===== src/rtl/alu_pkg.sv =====
// alu_pkg: op encodings and sequencer state type shared with the ALU datapath
package alu_pkg;
  localparam logic [1:0] OP_ADD = 2'b00;
  localparam logic [1:0] OP_SUB = 2'b01;
  localparam logic [1:0] OP_MUL = 2'b10;
  localparam logic [1:0] OP_DIV = 2'b11;
  typedef enum logic [1:0] {IDLE = 2'b00, EXEC = 2'b01, ITER = 2'b10, FIN = 2'b11} state_t;
endpackage


===== src/rtl/iter_counter.sv =====
// iter_counter: loadable down-counter with zero flag that saturates at 0
module iter_counter #(
  parameter int W = 4
) (
  input  logic         clk,
  input  logic         reset,
  input  logic         load,
  input  logic         dec,
  input  logic [W-1:0] init,
  output logic         zero
);
  logic [W-1:0] count;
  always_ff @(posedge clk or posedge reset) begin
    if (reset) count <= '0;
    else if (load) count <= init;
    else if (dec && count != '0) count <= count - 1'b1;
  end
  assign zero = count == '0;
endmodule


===== src/rtl/alu_sequencer.sv =====
// alu_sequencer: control FSM sequencing single-cycle ADD/SUB and iterative MUL/DIV
module alu_sequencer
  import alu_pkg::*;
#(
  parameter int WIDTH      = 8,
  parameter int MUL_CYCLES = WIDTH,
  parameter int DIV_CYCLES = WIDTH
) (
  input  logic       clk,
  input  logic       reset,
  input  logic       start,
  input  logic [1:0] op_sel,
  input  logic       div_zero,
  output logic [1:0] alu_op,
  output logic       step,
  output logic       load_alu,
  output logic       busy,
  output logic       done,
  output logic       error
);
  localparam int N_MAX = MUL_CYCLES > DIV_CYCLES ? MUL_CYCLES : DIV_CYCLES;
  localparam int CW = $clog2(N_MAX + 1);
  localparam logic [CW-1:0] MUL_INIT = CW'(MUL_CYCLES - 1);
  localparam logic [CW-1:0] DIV_INIT = CW'(DIV_CYCLES - 1);
  state_t state, state_nxt;
  logic accept, div_abort, cnt_zero;
  assign accept    = state == IDLE && start;
  assign div_abort = op_sel == OP_DIV && div_zero;
  always_comb begin
    state_nxt = state;
    case (state)
      IDLE:    state_nxt = !start ? IDLE : !op_sel[1] ? EXEC : div_abort ? FIN : ITER;
      EXEC:    state_nxt = FIN;
      ITER:    state_nxt = cnt_zero ? FIN : ITER;
      default: state_nxt = IDLE;
    endcase
  end
  always_ff @(posedge clk or posedge reset) begin
    if (reset) begin
      state  <= IDLE;
      alu_op <= OP_ADD;
      error  <= 1'b0;
    end else begin
      state <= state_nxt;
      if (accept) begin
        alu_op <= op_sel;
        error  <= div_abort;
      end
    end
  end
  iter_counter #(.W(CW)) u_cnt (
    .clk   (clk),
    .reset (reset),
    .load  (accept && op_sel[1] && !div_abort),
    .dec   (state == ITER),
    .init  (op_sel == OP_DIV ? DIV_INIT : MUL_INIT),
    .zero  (cnt_zero)
  );
  // last iteration doubles as the result-register load
  assign step     = state == ITER;
  assign load_alu = state == EXEC || (state == ITER && cnt_zero);
  assign done     = state == FIN;
  assign busy     = state != IDLE;
endmodule


===== config.mk =====
export PLATFORM = asap7
export DESIGN_NAME = alu_sequencer
export DESIGN_NICKNAME = d
export VERILOG_FILES = /design/src/rtl/alu_pkg.sv /design/src/rtl/iter_counter.sv /design/src/rtl/alu_sequencer.sv
export SDC_FILE = /design/constraint.sdc
export NUM_CORES = 1
export LEC_CHECK = 0
export ABC_CLOCK_PERIOD_IN_PS = 187
export CORE_ASPECT_RATIO = 1.25
export CORE_MARGIN = 2
export CORE_UTILIZATION = 35
export CORNER = TC
export CTS_BUF_LIST = BUFx4_ASAP7_75t_R BUFx8_ASAP7_75t_R
export CTS_CLUSTER_DIAMETER = 10
export DETAILED_ROUTE_END_ITERATION = 6
export DONT_BUFFER_PORTS = 1
export GPL_TIMING_DRIVEN = 0
export PLACE_DENSITY_LB_ADDON = 0.2
export SETUP_SLACK_MARGIN = 15.0
export SYNTH_ARGS = -nofsm -noshare
export SYNTH_HDL_FRONTEND = slang
export SYNTH_SLANG_ARGS = --single-unit

===== constraint.sdc =====
# times in ps, capacitances in fF
create_clock -name clk -period 187 [get_ports clk]
set_input_delay 28.05 -clock clk [delete_from_list [all_inputs] [get_ports clk]]
set_output_delay 28.05 -clock clk [all_outputs]
set_load 1 [all_outputs]

Word-level counts from Yosys, hierarchy flattened
Cells that the tools add are included.
{"block": "totals", "out_inout_bits": 7, "input_bits": 6, "regBits": 9, "wordCells": 29}
{"block": "op_classes", "n_addsub": 1, "n_reduce_logical": 13, "n_mux": 7, "n_eq_ne": 4}
{"operator": "two-way mux 4 bit", "count": 2}
{"operator": "== test 2 bit, second input constant", "count": 3}
{"operator": "logical AND 1 bit", "count": 6}
{"operator": "case mux 2 bit (3 select lines)", "count": 1}
{"operator": "logical NOT 4 bit", "count": 1}
{"operator": "two-way mux 2 bit", "count": 2}
{"operator": "nonzero test 2 bit", "count": 2}
{"operator": "nonzero test 4 bit", "count": 1}
{"operator": "subtractor 4 x 1 -> 4 bit, second input constant", "count": 1}
{"operator": "== test 2 x 1 -> 1 bit, second input constant", "count": 1}
{"operator": "logical NOT 2 bit", "count": 1}
{"operator": "two-way mux 1 bit", "count": 2}
{"operator": "logical NOT 1 bit", "count": 1}
{"operator": "logical OR 1 bit", "count": 1}

Longest topological paths before layout
Gate-level depths: netlist of the first run.
{"block": "logic_depth", "depth_word": 6, "mapped_depth": 4, "depth_no_buf": 3}

Cells and area by module
From an unflattened synthesis of the first run, not the netlist that was laid out.
{"block": "unflattened", "hier_cells": 61, "area_unflattened_um2": 8.267}
{"module": "alu_sequencer", "n_inst": 1, "seq_area_each_um2": 1.895, "cells_per_inst": 34, "area_each_um2": 4.491}
{"module": "iter_counter", "n_inst": 1, "seq_area_each_um2": 1.516, "cells_per_inst": 27, "area_each_um2": 3.776}

Least setup slack after synthesis of the first run
No wires, ideal clock.
{"block": "synth_timing", "kind": "reg-to-reg", "from": "reg u_cnt.count[2]", "to": "reg u_cnt.count[2]", "path_slack_ps": 2.3, "stages_incl_launch_ff": 4, "period_less_slack_ps": 184.7, "n_path_buf": 0, "setup_ps": 18.9, "required_time_ps": 168.1, "t_arrival_ps": 165.8, "cell_sequence": "DFFASRHQNx1 -> AND2x4 -> AND5x1 -> AO211x2"}
{"block": "synth_between", "elab_chain_cells": 3, "elab_cells_between_ends": 6, "cone_classes": "add/sub (1); mux (2); reduce/logical (3)"}
{"element": "start, declared", "line_no": "iter_counter.sv:12", "rtl": "logic [W-1:0] count;"}
{"element": "start signal, assigned", "line_no": "iter_counter.sv:15", "rtl": "else if (load) count <= init;"}
{"element": "start signal, assigned", "line_no": "iter_counter.sv:16", "rtl": "else if (dec && count != '0) count <= count - 1'b1;"}
{"element": "subtractor 4 x 1 -> 4 bit / nonzero test 4 bit (equally long branches)", "line_no": "iter_counter.sv:16"}
{"element": "two-way mux 4 bit / logical AND 1 bit (equally long branches)", "line_no": "iter_counter.sv:16"}
{"element": "two-way mux 4 bit / nonzero test 2 bit (equally long branches)"}
Several ways; a longest one is shown, not always the timed one. The select of a mux whose other input is x is not followed.
A chain may end at the register's enable or synchronous reset.

Final worst setup path of the first run
{"block": "layout_timing", "from": "reg state[1]", "to": "out load_alu"}
{"block": "layout_between", "elab_chain_cells": 3, "elab_cells_between_ends": 4, "cone_classes": "eq/ne (2); reduce/logical (2)"}
{"element": "start, declared", "line_no": "alu_sequencer.sv:25", "rtl": "state_t state, state_nxt;"}
{"element": "start signal, assigned", "line_no": "alu_sequencer.sv:44", "rtl": "state <= state_nxt;"}
{"element": "== test 2 bit", "line_no": "alu_sequencer.sv:61", "rtl": "assign load_alu = state == EXEC || (state == ITER && cnt_zero);"}
{"element": "logical AND 1 bit", "line_no": "alu_sequencer.sv:61"}
{"element": "logical OR 1 bit (*)", "line_no": "alu_sequencer.sv:61"}
{"element": "end, declared", "line_no": "alu_sequencer.sv:16", "rtl": "output logic load_alu,"}
Every way passes the cells marked *; elsewhere a longest branch is shown, timed or not.

==> flow_summary_export.csv, run 1 <==
group,metric,value,unit
detailed_routing,vias,589,
logic_synthesis,synth_comb_area_leader,"simple AND/OR/NAND/NOR gates",
critical_path,critPathKind,"reg2out",
timing,finalClockSkew,1.43,ps
die,dieWidth,8.36,µm
power_and_ir_drop,power_density,32200,nW/µm²
detailed_routing,via_per_inst,5.08,
placement,port_buffers,0,
clocking,cts_tree,"built",
timing,slew_headroom,82.6,%
timing,slew_viol_final,0,
logic_synthesis,synthArstFlopShare,100,%
detailed_routing,route.m3.wl,78,µm
timing,layout_setup_ws,-41.1,ps
clocking,clock_sink_count,9,
placement,gp_congestion,0.503,
critical_path,worst_setup_path_start_kind,"flop",
logic_synthesis,synth-seq-area-share,41.0,%
outcome,outcome,"finished, violations left",
power_and_ir_drop,p_sw_share,36.2,%
timing,tightest_slew,55.8,ps
detailed_routing,wl,169,µm
logic_synthesis,synth_top_flop_cell,"DFFASRHQNx1",
worst_hold_path,hp-class,"in2reg",
detailed_routing,drc,0,
timing,fin_hold_ws,2.97,ps
logic_synthesis,post_synth_fa_ha_maj_area_fraction,0,%
clocking,clk_pin_slew_worst_paths,14,ps
die,fp.dieH,9.45,µm
logic_synthesis,synth_cells,56,
global_routing,overflow,0,
detailed_routing,drt-m2-wl,58,µm
layout,drive_gt1_share,47.4,%
die,initial_core_util,38.0,%
power_and_ir_drop,sequentialPowerShare,28.1,%
global_routing,grt_max_degree,11,
timing,hold_viol_final,0,
placement,dpl.hpwl,126,µm
logic_synthesis,synthXorXnorAreaFrac,0,%
logic_synthesis,yosys.area.top_type,"DFFASRHQNx1",
placement,post-place-ws,-2.21,ps
logic_synthesis,netlist_area,8.33,µm²
critical_path,endpoint_kind,"output pin",
layout,nets,85,
clocking,numCtsBuffers,3,
global_routing,groute.usage.overall,2.73,%
power_and_ir_drop,p_comb_share,56.3,%
detailed_routing,drtAntennaViolNets,0,
logic_synthesis,ys_top_cells_by_count,"INVx1 (10), DFFASRHQNx1 (9), OA21x2 (4), AND3x1 (3), NAND2x1 (3)",
power_and_ir_drop,p_clk_share,15.6,%
die,core,21.9,µm²
outcome,failed_checks,"negative setup slack",
clocking,cts_root_buf,"BUFx4",
timing,fin_crit,228,ps
timing,setup_violations,10,
power_and_ir_drop,peakVddDrop,7.50,mV
logic_synthesis,synth_cell_types,26,
placement,dpl_cell_area,9.97,µm²
logic_synthesis,synth.top_cell.area_share,41.0,%
layout,final_area,11.5,µm²
clocking,h-tree-depth,1,
die,die_area,79.0,µm²
detailed_routing,drt_iter0_drc,12,
layout,final_util,52.7,%
run,drv_cap,0,
critical_path,crit_arrival,200,ps
power_and_ir_drop,power,0.371,mW
power_and_ir_drop,p_switching,0.135,mW
die,rows,19,
logic_synthesis,syn_avg_cell_area,0.149,µm²
layout,num_antenna_cells,0,
timing,rsz0062_at_grt,"true",
detailed_routing,wire_per_inst,1.46,µm
clocking,insertion_delay,47,ps
die,pin_count,13,
critical_path,worstPathRequired,159,ps
power_and_ir_drop,p_int,0.237,mW
layout,nFillCells,106,
layout,layout-area-overhead-vs-synth,38.5,%
timing,fmax,4380,MHz
logic_synthesis,synth_compound_area_share,18.4,%
critical_path,crit_fanout,3,
logic_synthesis,ys_warn_count,1,
logic_synthesis,ys_top_cells_by_area,"DFFASRHQNx1 (41%), INVx1 (5.3%), OA21x2 (4.9%), NAND3x1 (3.9%), AND5x2 (3.5%)",
layout,multi_input_area,4.42,µm²
detailed_routing,first_pass_iters,2,
detailed_routing,wl_m4,23,µm
power_and_ir_drop,p_leak,7.85,nW
layout,regArea,3.41,µm²
timing,period_share,122,%
global_routing,grt_first_pass_wirelength,259,µm
clocking,clockBufferDepth,2,
global_routing,grt_pass1_vias,566,
logic_synthesis,synth_seq_cells,9,
logic_synthesis,yosys.area_share.simple,30.3,%
logic_synthesis,yosysMostFrequentCell,"INVx1",
==> worst max-delay path: stages, from the launching register on <==
cell	delay (ps)
DFFASRHQNx1	73
INVx2	15
AND3x1	33
AO32x2	32
==> logic make-up (layout without fill, tap and decap cells) <==
family	after synthesis	in the layout
flops	9	9
other cells	1	9
compound gates	11	11
buf+inv	13	27
simple gates	22	22
==> state kept, by name (all words and copies together) (netlist names) <==
| register | flops |
|---|---|
| u_cnt.count | 4 |
| alu_op | 2 |
| state | 2 |
| error | 1 |
==> per-layer routing <==
metal / vias to the layer above / track usage (%) / share of wire (%)
M1: 228 / - / -
M7: - / 0 / 0
M3: 28 / 5.08 / 46
M6: 0 / 0 / 0
M2: 323 / 4.79 / 34
M4: 10 / 2.00 / 14
M5: 0 / 1.67 / 4.7
==> final cells by class <==
class / instances / share of cell area (%)
Tap cell: 38 / 9.61
Tie cell: 9 / 3.41
Timing Repair Buffer: 10 / 8.34
Sequential cell: 9 / 29.6
Clock buffer: 4 / 3.54
Multi-Input combinational cell: 33 / 38.3
Inverter: 10 / 3.92
Buffer: 3 / 3.29
==> through the flow <==
step | instances | TNS, ps
floorplan | 64 | 0
global placement | 102 | -2.05
detailed placement | 102 | -3.61
CTS | 115 | -109
global route | 116 | -149
finish | 116 | -118
==> path summary, 6_finish.rpt <==
kind	slack [ps]	start	cells past startpoint	endpoint
max	-41	state[1]	3	load_alu
min	3	op_sel[0]	2	alu_op[0]
max reg2reg	-12	state[0]	4	u_cnt.count[2]
min reg2reg	71	u_cnt.count[3]	2	u_cnt.count[3]
max in group asynchronous	171	reset	3	u_cnt.count[0]
min in group asynchronous	3	reset	3	u_cnt.count[3]
==> layout by cell type (no fill, tap or decap), drive strengths merged <==
master	netlist	routed
AND2	2	2
AND3	3	3
AND4	2	2
AND5	3	3
AO21	2	2
AO211	1	1
AO222	1	1
AO32	1	1
AOI211	1	1
BUF	3	17
DFFASRHQN	9	9
INV	10	10
NAND2	4	4
NAND3	2	2
NOR2	1	1
OA21	4	4
OA31	1	1
OR2	2	2
OR3	2	2
OR4	1	1
TIEHI	1	9
==> timing repair <==
item | in CTS | in global routing
pin swaps | 1 | 1
cloned | 0 | 0
resized for setup | 4 | 1
endpoints found under the hold margin | 12 | 1
hold buffers | 5 | 1
setup buffers | 4 | 0
setup endpoints to repair | 12 | 12
==> power by group through the flow <==
stage          combinational [mW]  sequential, mW  clock (mW)
2_1_floorplan               0.155           0.105           0
3_3_place_gp                0.169           0.108           0
3_5_place_dp                0.169           0.109           0
4_1_cts                     0.206           0.104      0.0591
5_1_grt                     0.216           0.106      0.0620
6_report                    0.209           0.104      0.0581
Power figures use the tool's default switching activity.
==> run 2: changes to the inputs <==
--- a/config.mk
+++ b/config.mk
@@ -5,6 +5,7 @@
 export SDC_FILE = /design/constraint.sdc
 export NUM_CORES = 1
 export LEC_CHECK = 0
+export ABC_AREA = 1
 export ABC_CLOCK_PERIOD_IN_PS = 187
 export CORE_ASPECT_RATIO = 1.25
 export CORE_MARGIN = 2
==> run 2 against run 1 <==
  * The flow still finishes with violations (negative setup slack)
  * Critical path depth is the same
  * Clock skew is 0.19 ps higher
  * Die area grew 5.5%
  * Sequential cell count is the same
  * Area after synthesis rose by 10%
  * Synthesized cell count grew 20%
  * Worst hold slack worse by 2.5 ps
  * Combinational power grew 56%
  * Critical path type unchanged
  * Critical endpoint unchanged
  * Largest cell class unchanged
  * Highest routed layer unchanged
==> flow_summary_export.csv, run 2 <==
group,metric,value,unit
critical_path,endpoint_kind,"output pin",
critical_path,rrSetupSlack,-7,ps
timing,fmax,4720,MHz
clocking,insertion_delay,46,ps
logic_synthesis,ys_warn_count,1,
timing,layout_setup_ws,-24.7,ps
die,dieWidth,8.58,µm
timing,fin_crit,212,ps
logic_synthesis,synth_top_flop_cell,"DFFASRHQNx1",
timing,slew_viol_final,0,
global_routing,grt_max_degree,10,
power_and_ir_drop,power_density,37900,nW/µm²
logic_synthesis,synth_seq_cells,9,
placement,port_buffers,0,
power_and_ir_drop,peakVddDrop,14.6,mV
die,initial_core_util,37.9,%
timing,rsz0062_at_grt,"true",
global_routing,overflow,0,
critical_path,crit_fanout,5,
logic_synthesis,synthArstFlopShare,100,%
critical_path,worst_setup_path_start_kind,"flop",
layout,final_area,13.0,µm²
logic_synthesis,ys_top_cells_by_area,"DFFASRHQNx1 (37%), NAND2x1 (8.6%), NOR2x1 (7.6%), OAI21x1 (6.4%), INVx1 (6.2%)",
layout,largest_reg_flops,4,
die,rows,20,
layout,layout_commonest_cell,"INVx1",
logic_synthesis,yosys.area.top_type,"DFFASRHQNx1",
layout,nets,104,
global_routing,grt_first_pass_wirelength,271,µm
logic_synthesis,yosysMostFrequentCell,"INVx1",
power_and_ir_drop,p_leak,8.83,nW
detailed_routing,wl,159,µm
logic_synthesis,synth_cells,67,
detailed_routing,vias,590,
detailed_routing,wire_per_inst,1.16,µm
logic_synthesis,syn_avg_cell_area,0.137,µm²
clocking,cts_tree,"built",
clocking,clock_sink_count,9,
worst_hold_path,hp-class,"in2reg",
die,pin_count,13,
layout,nFillCells,131,
logic_synthesis,netlist_area,9.17,µm²
global_routing,groute.usage.overall,2.52,%
layout,drive_gt1_share,37.1,%
timing,setup_tns,-99.0,ps
clocking,cts_root_buf,"BUFx4",
outcome,outcome,"finished, violations left",
run,drv_cap,0,
timing,slew_headroom,87.7,%
detailed_routing,drc,0,
clocking,h-tree-depth,1,
die,core,24.2,µm²
detailed_routing,first_pass_iters,2,
clocking,clockBufferDepth,2,
timing,fin_hold_ws,0.478,ps
clocking,numCtsBuffers,3,
detailed_routing,drt_iter0_drc,2,
timing,tightest_slew,39.3,ps
timing,finalClockSkew,1.62,ps
placement,gp_congestion,0.505,
layout,layout-area-overhead-vs-synth,42.1,%
critical_path,worstPathRequired,159,ps
critical_path,crit_arrival,184,ps
placement,dpl_cell_area,10.7,µm²
layout,largestRegisters,"u_cnt.count x4, alu_op x2, state x2",
layout,num_antenna_cells,0,
die,fp.dieH,9.72,µm
detailed_routing,via_per_inst,4.31,
layout,regMostFlops,"u_cnt.count",
outcome,failed_checks,"negative setup slack",
timing,hold_viol_final,0,
die,die_area,83.4,µm²
detailed_routing,drtAntennaViolNets,0,
placement,dpl.hpwl,124,µm
global_routing,grt_pass1_vias,597,
logic_synthesis,ys_top_cells_by_count,"INVx1 (13), DFFASRHQNx1 (9), NAND2x1 (9), NOR2x1 (8), OAI21x1 (5)",
timing,period_share,113,%
logic_synthesis,synth_cell_types,19,
clocking,clk_pin_slew_worst_paths,14,ps
timing,setup_violations,10,
logic_synthesis,synth.top_cell.area_share,37.2,%
critical_path,critPathKind,"reg2out",
layout,most-common-layout-cells,"INVx1 (12), DFFASRHQNx1 (9), TIEHIx1 (9), BUFx3 (9)",
logic_synthesis,synth-seq-area-share,37.2,%
[run 2: cell types whose count changed in the layout (fill, tap and decap cells not counted), sizes merged, moves of 2 or more]
cell and change:
OR3 -2, AOI21 +4, AND5 -3, NAND3 +2
OAI21 +5, NOR2 +9, OR2 -2, BUF +7
OA21 -3, NAND2 +8, AND4 -2, INV +4
[run 2: worst max-delay path, stage by stage (launching register included)]
cell and delay [ps]:
DFFASRHQNx1 58, BUFx12 28, XNOR2x2 37, NOR2x1 14
[run 2: report_power, final]
part	switching [mW]	internal, mW
clock network	0.0189	0.0380
logic	0.162	0.164
registers	0.0165	0.0943
total	0.197	0.296
[run 2: cell families after synthesis]
group | Yosys count | share of synthesized area [%]
other cells | 1 | 0.477
buf+inv | 16 | 11.6
xor+xnor | 1 | 1.75
flops | 9 | 37.2
compound gates | 11 | 13.5
simple gates | 29 | 35.5
[run 2: through the flow]
stage / power [mW] / setup slack, ps / utilization (%) / std cells
after global placement: 0.340 / 3.64 / 44.1 / 115
after global routing: 0.517 / -29.2 / 53.9 / 137
after floorplan: 0.322 / 14.5 / - / 75
final: 0.494 / -24.7 / 53.9 / 137
after CTS: 0.486 / -25.2 / 53.1 / 135
after detailed placement: 0.341 / 3.10 / 44.1 / 115
[run 2: worst paths after layout]
check,to,from,cells past startpoint
worst min-delay path,alu_op[0],start,2
min in group asynchronous,state[0],reset,3
worst max-delay path,load_alu,state[1],3
worst min register to register,alu_op[1],alu_op[1],1
worst max register to register,u_cnt.count[2],state[0],7
max in group asynchronous,u_cnt.count[0],reset,3
[run 2: layout make-up]
type / instances / area, µm² / share of cell area, %
Multi-Input combinational cell: 41 / 4.77 / 36.6
Buffer: 2 / 0.379 / 2.91
Inverter: 14 / 0.685 / 5.26
Clock buffer: 4 / 0.408 / 3.13
Sequential cell: 9 / 3.41 / 26.2
Tie cell: 9 / 0.394 / 3.02
Timing Repair Buffer: 18 / 1.82 / 14.0
Tap cell: 40 / 1.17 / 8.95
[run 2: timing repair]
item / 4_1_cts / 5_1_grt
hold endpoints to repair: 14 / 0
setup endpoints to repair: 7 / 13
resized for setup: 7 / 0
hold buffers: 5 / 0
pin swaps: 9 / 6
setup buffers: 11 / 2
[run 2: per-layer routing]
metal | wire length [µm] | up-vias | global-route usage, %
M7 | 0 | - | 0
M4 | 17 | 8 | 1.67
M5 | 8 | 0 | 1.58
M3 | 83 | 21 | 5.13
M6 | 0 | 0 | 0
M2 | 49 | 311 | 3.98
M1 | - | 250 | -
==> run 3: changes to the inputs <==
--- a/config.mk
+++ b/config.mk
@@ -16,7 +16,6 @@
 export DETAILED_ROUTE_END_ITERATION = 6
 export DONT_BUFFER_PORTS = 1
 export GPL_TIMING_DRIVEN = 0
-export PLACE_DENSITY_LB_ADDON = 0.2
 export SETUP_SLACK_MARGIN = 15.0
 export SYNTH_ARGS = -nofsm -noshare
 export SYNTH_HDL_FRONTEND = slang
==> run 3 against run 2 <==
  * The flow still finishes with violations (negative setup slack)
  * Register-to-register slack about the same
  * Wire length grew 1.9%
  * Power grew 0.51%
  * Clock skew shrank 0.068 ps
  * Maximum frequency increased by 0.48%
  * Design area up 1.1%
  * Clock power rose by 0.7%
  * Sequential power hardly changed
  * Critical endpoint unchanged
  * Largest cell class unchanged
  * Largest power group unchanged
==> flow_summary_export.csv, run 3 (synthesis results as in run 2) <==
group,metric,value,unit
critical_path,worstPathRequired,159,ps
critical_path,critPathKind,"reg2out",
clocking,cts_tree,"built",
layout,most-common-layout-cells,"INVx1 (12), BUFx3 (11), DFFASRHQNx1 (9), TIEHIx1 (9), NAND2x1 (8)",
clocking,h-tree-depth,1,
outcome,failed_checks,"negative setup slack",
detailed_routing,first_pass_iters,2,
power_and_ir_drop,peakVddDrop,15.6,mV
timing,tightest_slew,40.4,ps
timing,slew_headroom,87.4,%
layout,layout_commonest_cell,"INVx1",
clocking,clock_sink_count,9,
timing,layout_setup_ws,-23.7,ps
layout,final_util,54.5,%
critical_path,crit_arrival,183,ps
die,die_area,83.4,µm²
critical_path,critPathBufInv,1,
timing,finalClockSkew,1.55,ps
worst_hold_path,hp-class,"in2reg",
critical_path,startpoint,"state[1]",
layout,largestRegisters,"u_cnt.count x4, alu_op x2, state x2",
detailed_routing,drt-m2-wl,45,µm
outcome,outcome,"finished, violations left",
timing,period_share,113,%
timing,setup_violations,9,
critical_path,cpPeakStageDelay,58,ps
detailed_routing,drc,0,
placement,dpl.hpwl,126,µm
layout,drive_gt1_share,39.4,%
clocking,insertion_delay,47,ps
detailed_routing,wl,162,µm
detailed_routing,via_per_inst,4.37,
critical_path,cp_slowest_cell,"DFFASRHQNx1",
die,fp.dieH,9.72,µm
global_routing,overflow,0,
layout,layout-area-overhead-vs-synth,43.7,%
clocking,numCtsBuffers,3,
timing,fmax,4750,MHz
power_and_ir_drop,power_density,37700,nW/µm²
critical_path,cp_top_family,"flip-flops",
timing,fin_crit,211,ps
die,pin_count,13,
placement,port_buffers,0,
placement,place_inst,115,
layout,regMostFlops,"u_cnt.count",
layout,stdcell_count,139,
die,dieWidth,8.58,µm
die,initial_core_util,37.9,%
placement,gp_congestion,0.509,
layout,nets,106,
critical_path,r2r-start,"state[0]",
critical_path,endpoint_kind,"output pin",
clocking,clk_pin_slew_worst_paths,14,ps
global_routing,grt_max_degree,10,
detailed_routing,drt_iter0_drc,6,
placement,post-place-ws,3.41,ps
detailed_routing,wl_m4,18,µm
die,rows,20,
global_routing,groute.usage.overall,2.53,%
worst_hold_path,min-delay-start,"start",
detailed_routing,drtAntennaViolNets,0,
global_routing,grt_first_pass_wirelength,266,µm
power_and_ir_drop,p_leak,8.93,nW
detailed_routing,vias,608,
layout,num_antenna_cells,0,
critical_path,worst_setup_path_start_kind,"flop",
clocking,cts_root_buf,"BUFx4",
layout,nFillCells,139,
global_routing,grt_pass1_vias,597,
critical_path,crit_fanout,6,
timing,slew_viol_final,0,
clocking,clockBufferDepth,2,
detailed_routing,wire_per_inst,1.17,µm
layout,final_area,13.2,µm²
layout,regArea,3.41,µm²
layout,largest_reg_flops,4,
timing,rsz0062_at_grt,"true",
layout,multi_input_area,4.83,µm²
detailed_routing,route.m3.wl,87,µm
timing,hold_viol_final,0,
run,drv_cap,0,
placement,dpl_cell_area,10.7,µm²
die,core,24.2,µm²
critical_path,path_cells,"BUFx12, XNOR2x2, NOR2x1",
## run 3: changes by cell type in the layout (fill, tap and decap cells not counted)
cell    change
BUFx3       +2
BUFx2       +1
BUFx6f      -1
INVx4       +1
INVx5       -1
NOR2x1      -1
NOR2x2      +1
## run 3: repair_timing
action,4_1_cts,5_1_grt
endpoints found under the hold margin,14,1
pin swaps,8,8
setup buffers,10,4
gates cloned,0,0
setup endpoints to repair,7,13
resized for setup,2,3
hold buffers,5,1
## run 3: cell type report
type                            count  share of cell area (%)
Timing Repair Buffer               20                    14.6
Inverter                           14                    5.09
Clock buffer                        4                    3.10
Tie cell                            9                    2.99
Tap cell                           40                    8.85
Multi-Input combinational cell     41                    36.6
Buffer                              2                    2.88
Sequential cell                     9                    25.9
## run 3: metal layers
layer	share of wire (%)	track usage [%]	vias up
M3	54	5.31	24
M6	0	0	0
M1	-	-	254
M2	28	3.56	320
M7	0	0	-
M4	11	1.86	10
M5	6.8	1.73	0
## run 3: worst paths after layout
check	to	slack (ps)	depth (start not counted)
worst max-delay path	load_alu	-24	3
worst min-delay path	alu_op[0]	0.07	2
worst max register to register	u_cnt.count[2]	-8	7
worst min register to register	alu_op[1]	56	1
max in group asynchronous	u_cnt.count[2]	171	3
min in group asynchronous	error	3	3
## run 3: power breakdown
part           total [mW]  internal, mW  switching, mW
clock network      0.0573        0.0380         0.0193
logic               0.328         0.164          0.164
registers           0.111        0.0943         0.0167
total               0.496         0.296          0.200
## run 3: per-stage QoR
step | total power [mW] | setup TNS, ps | hold WS, ps
4_1_cts | 0.466 | -100 | 0.0257
3_5_place_dp | 0.342 | 0 | 31.4
3_3_place_gp | 0.340 | 0 | 30.4
5_1_grt | 0.518 | -147 | 0.391
2_1_floorplan | 0.322 | 0 | 25.6
6_report | 0.496 | -94.4 | 0.0673
## run 3: worst reg2reg max path, stage by stage, from the launching register on
cell and delay [ps]:
DFFASRHQNx1 58, BUFx6f 21, BUFx12f 18, BUFx6f 19
NAND3x2 14, NOR2x1 20, NOR2x1 15, NAND2x1 12
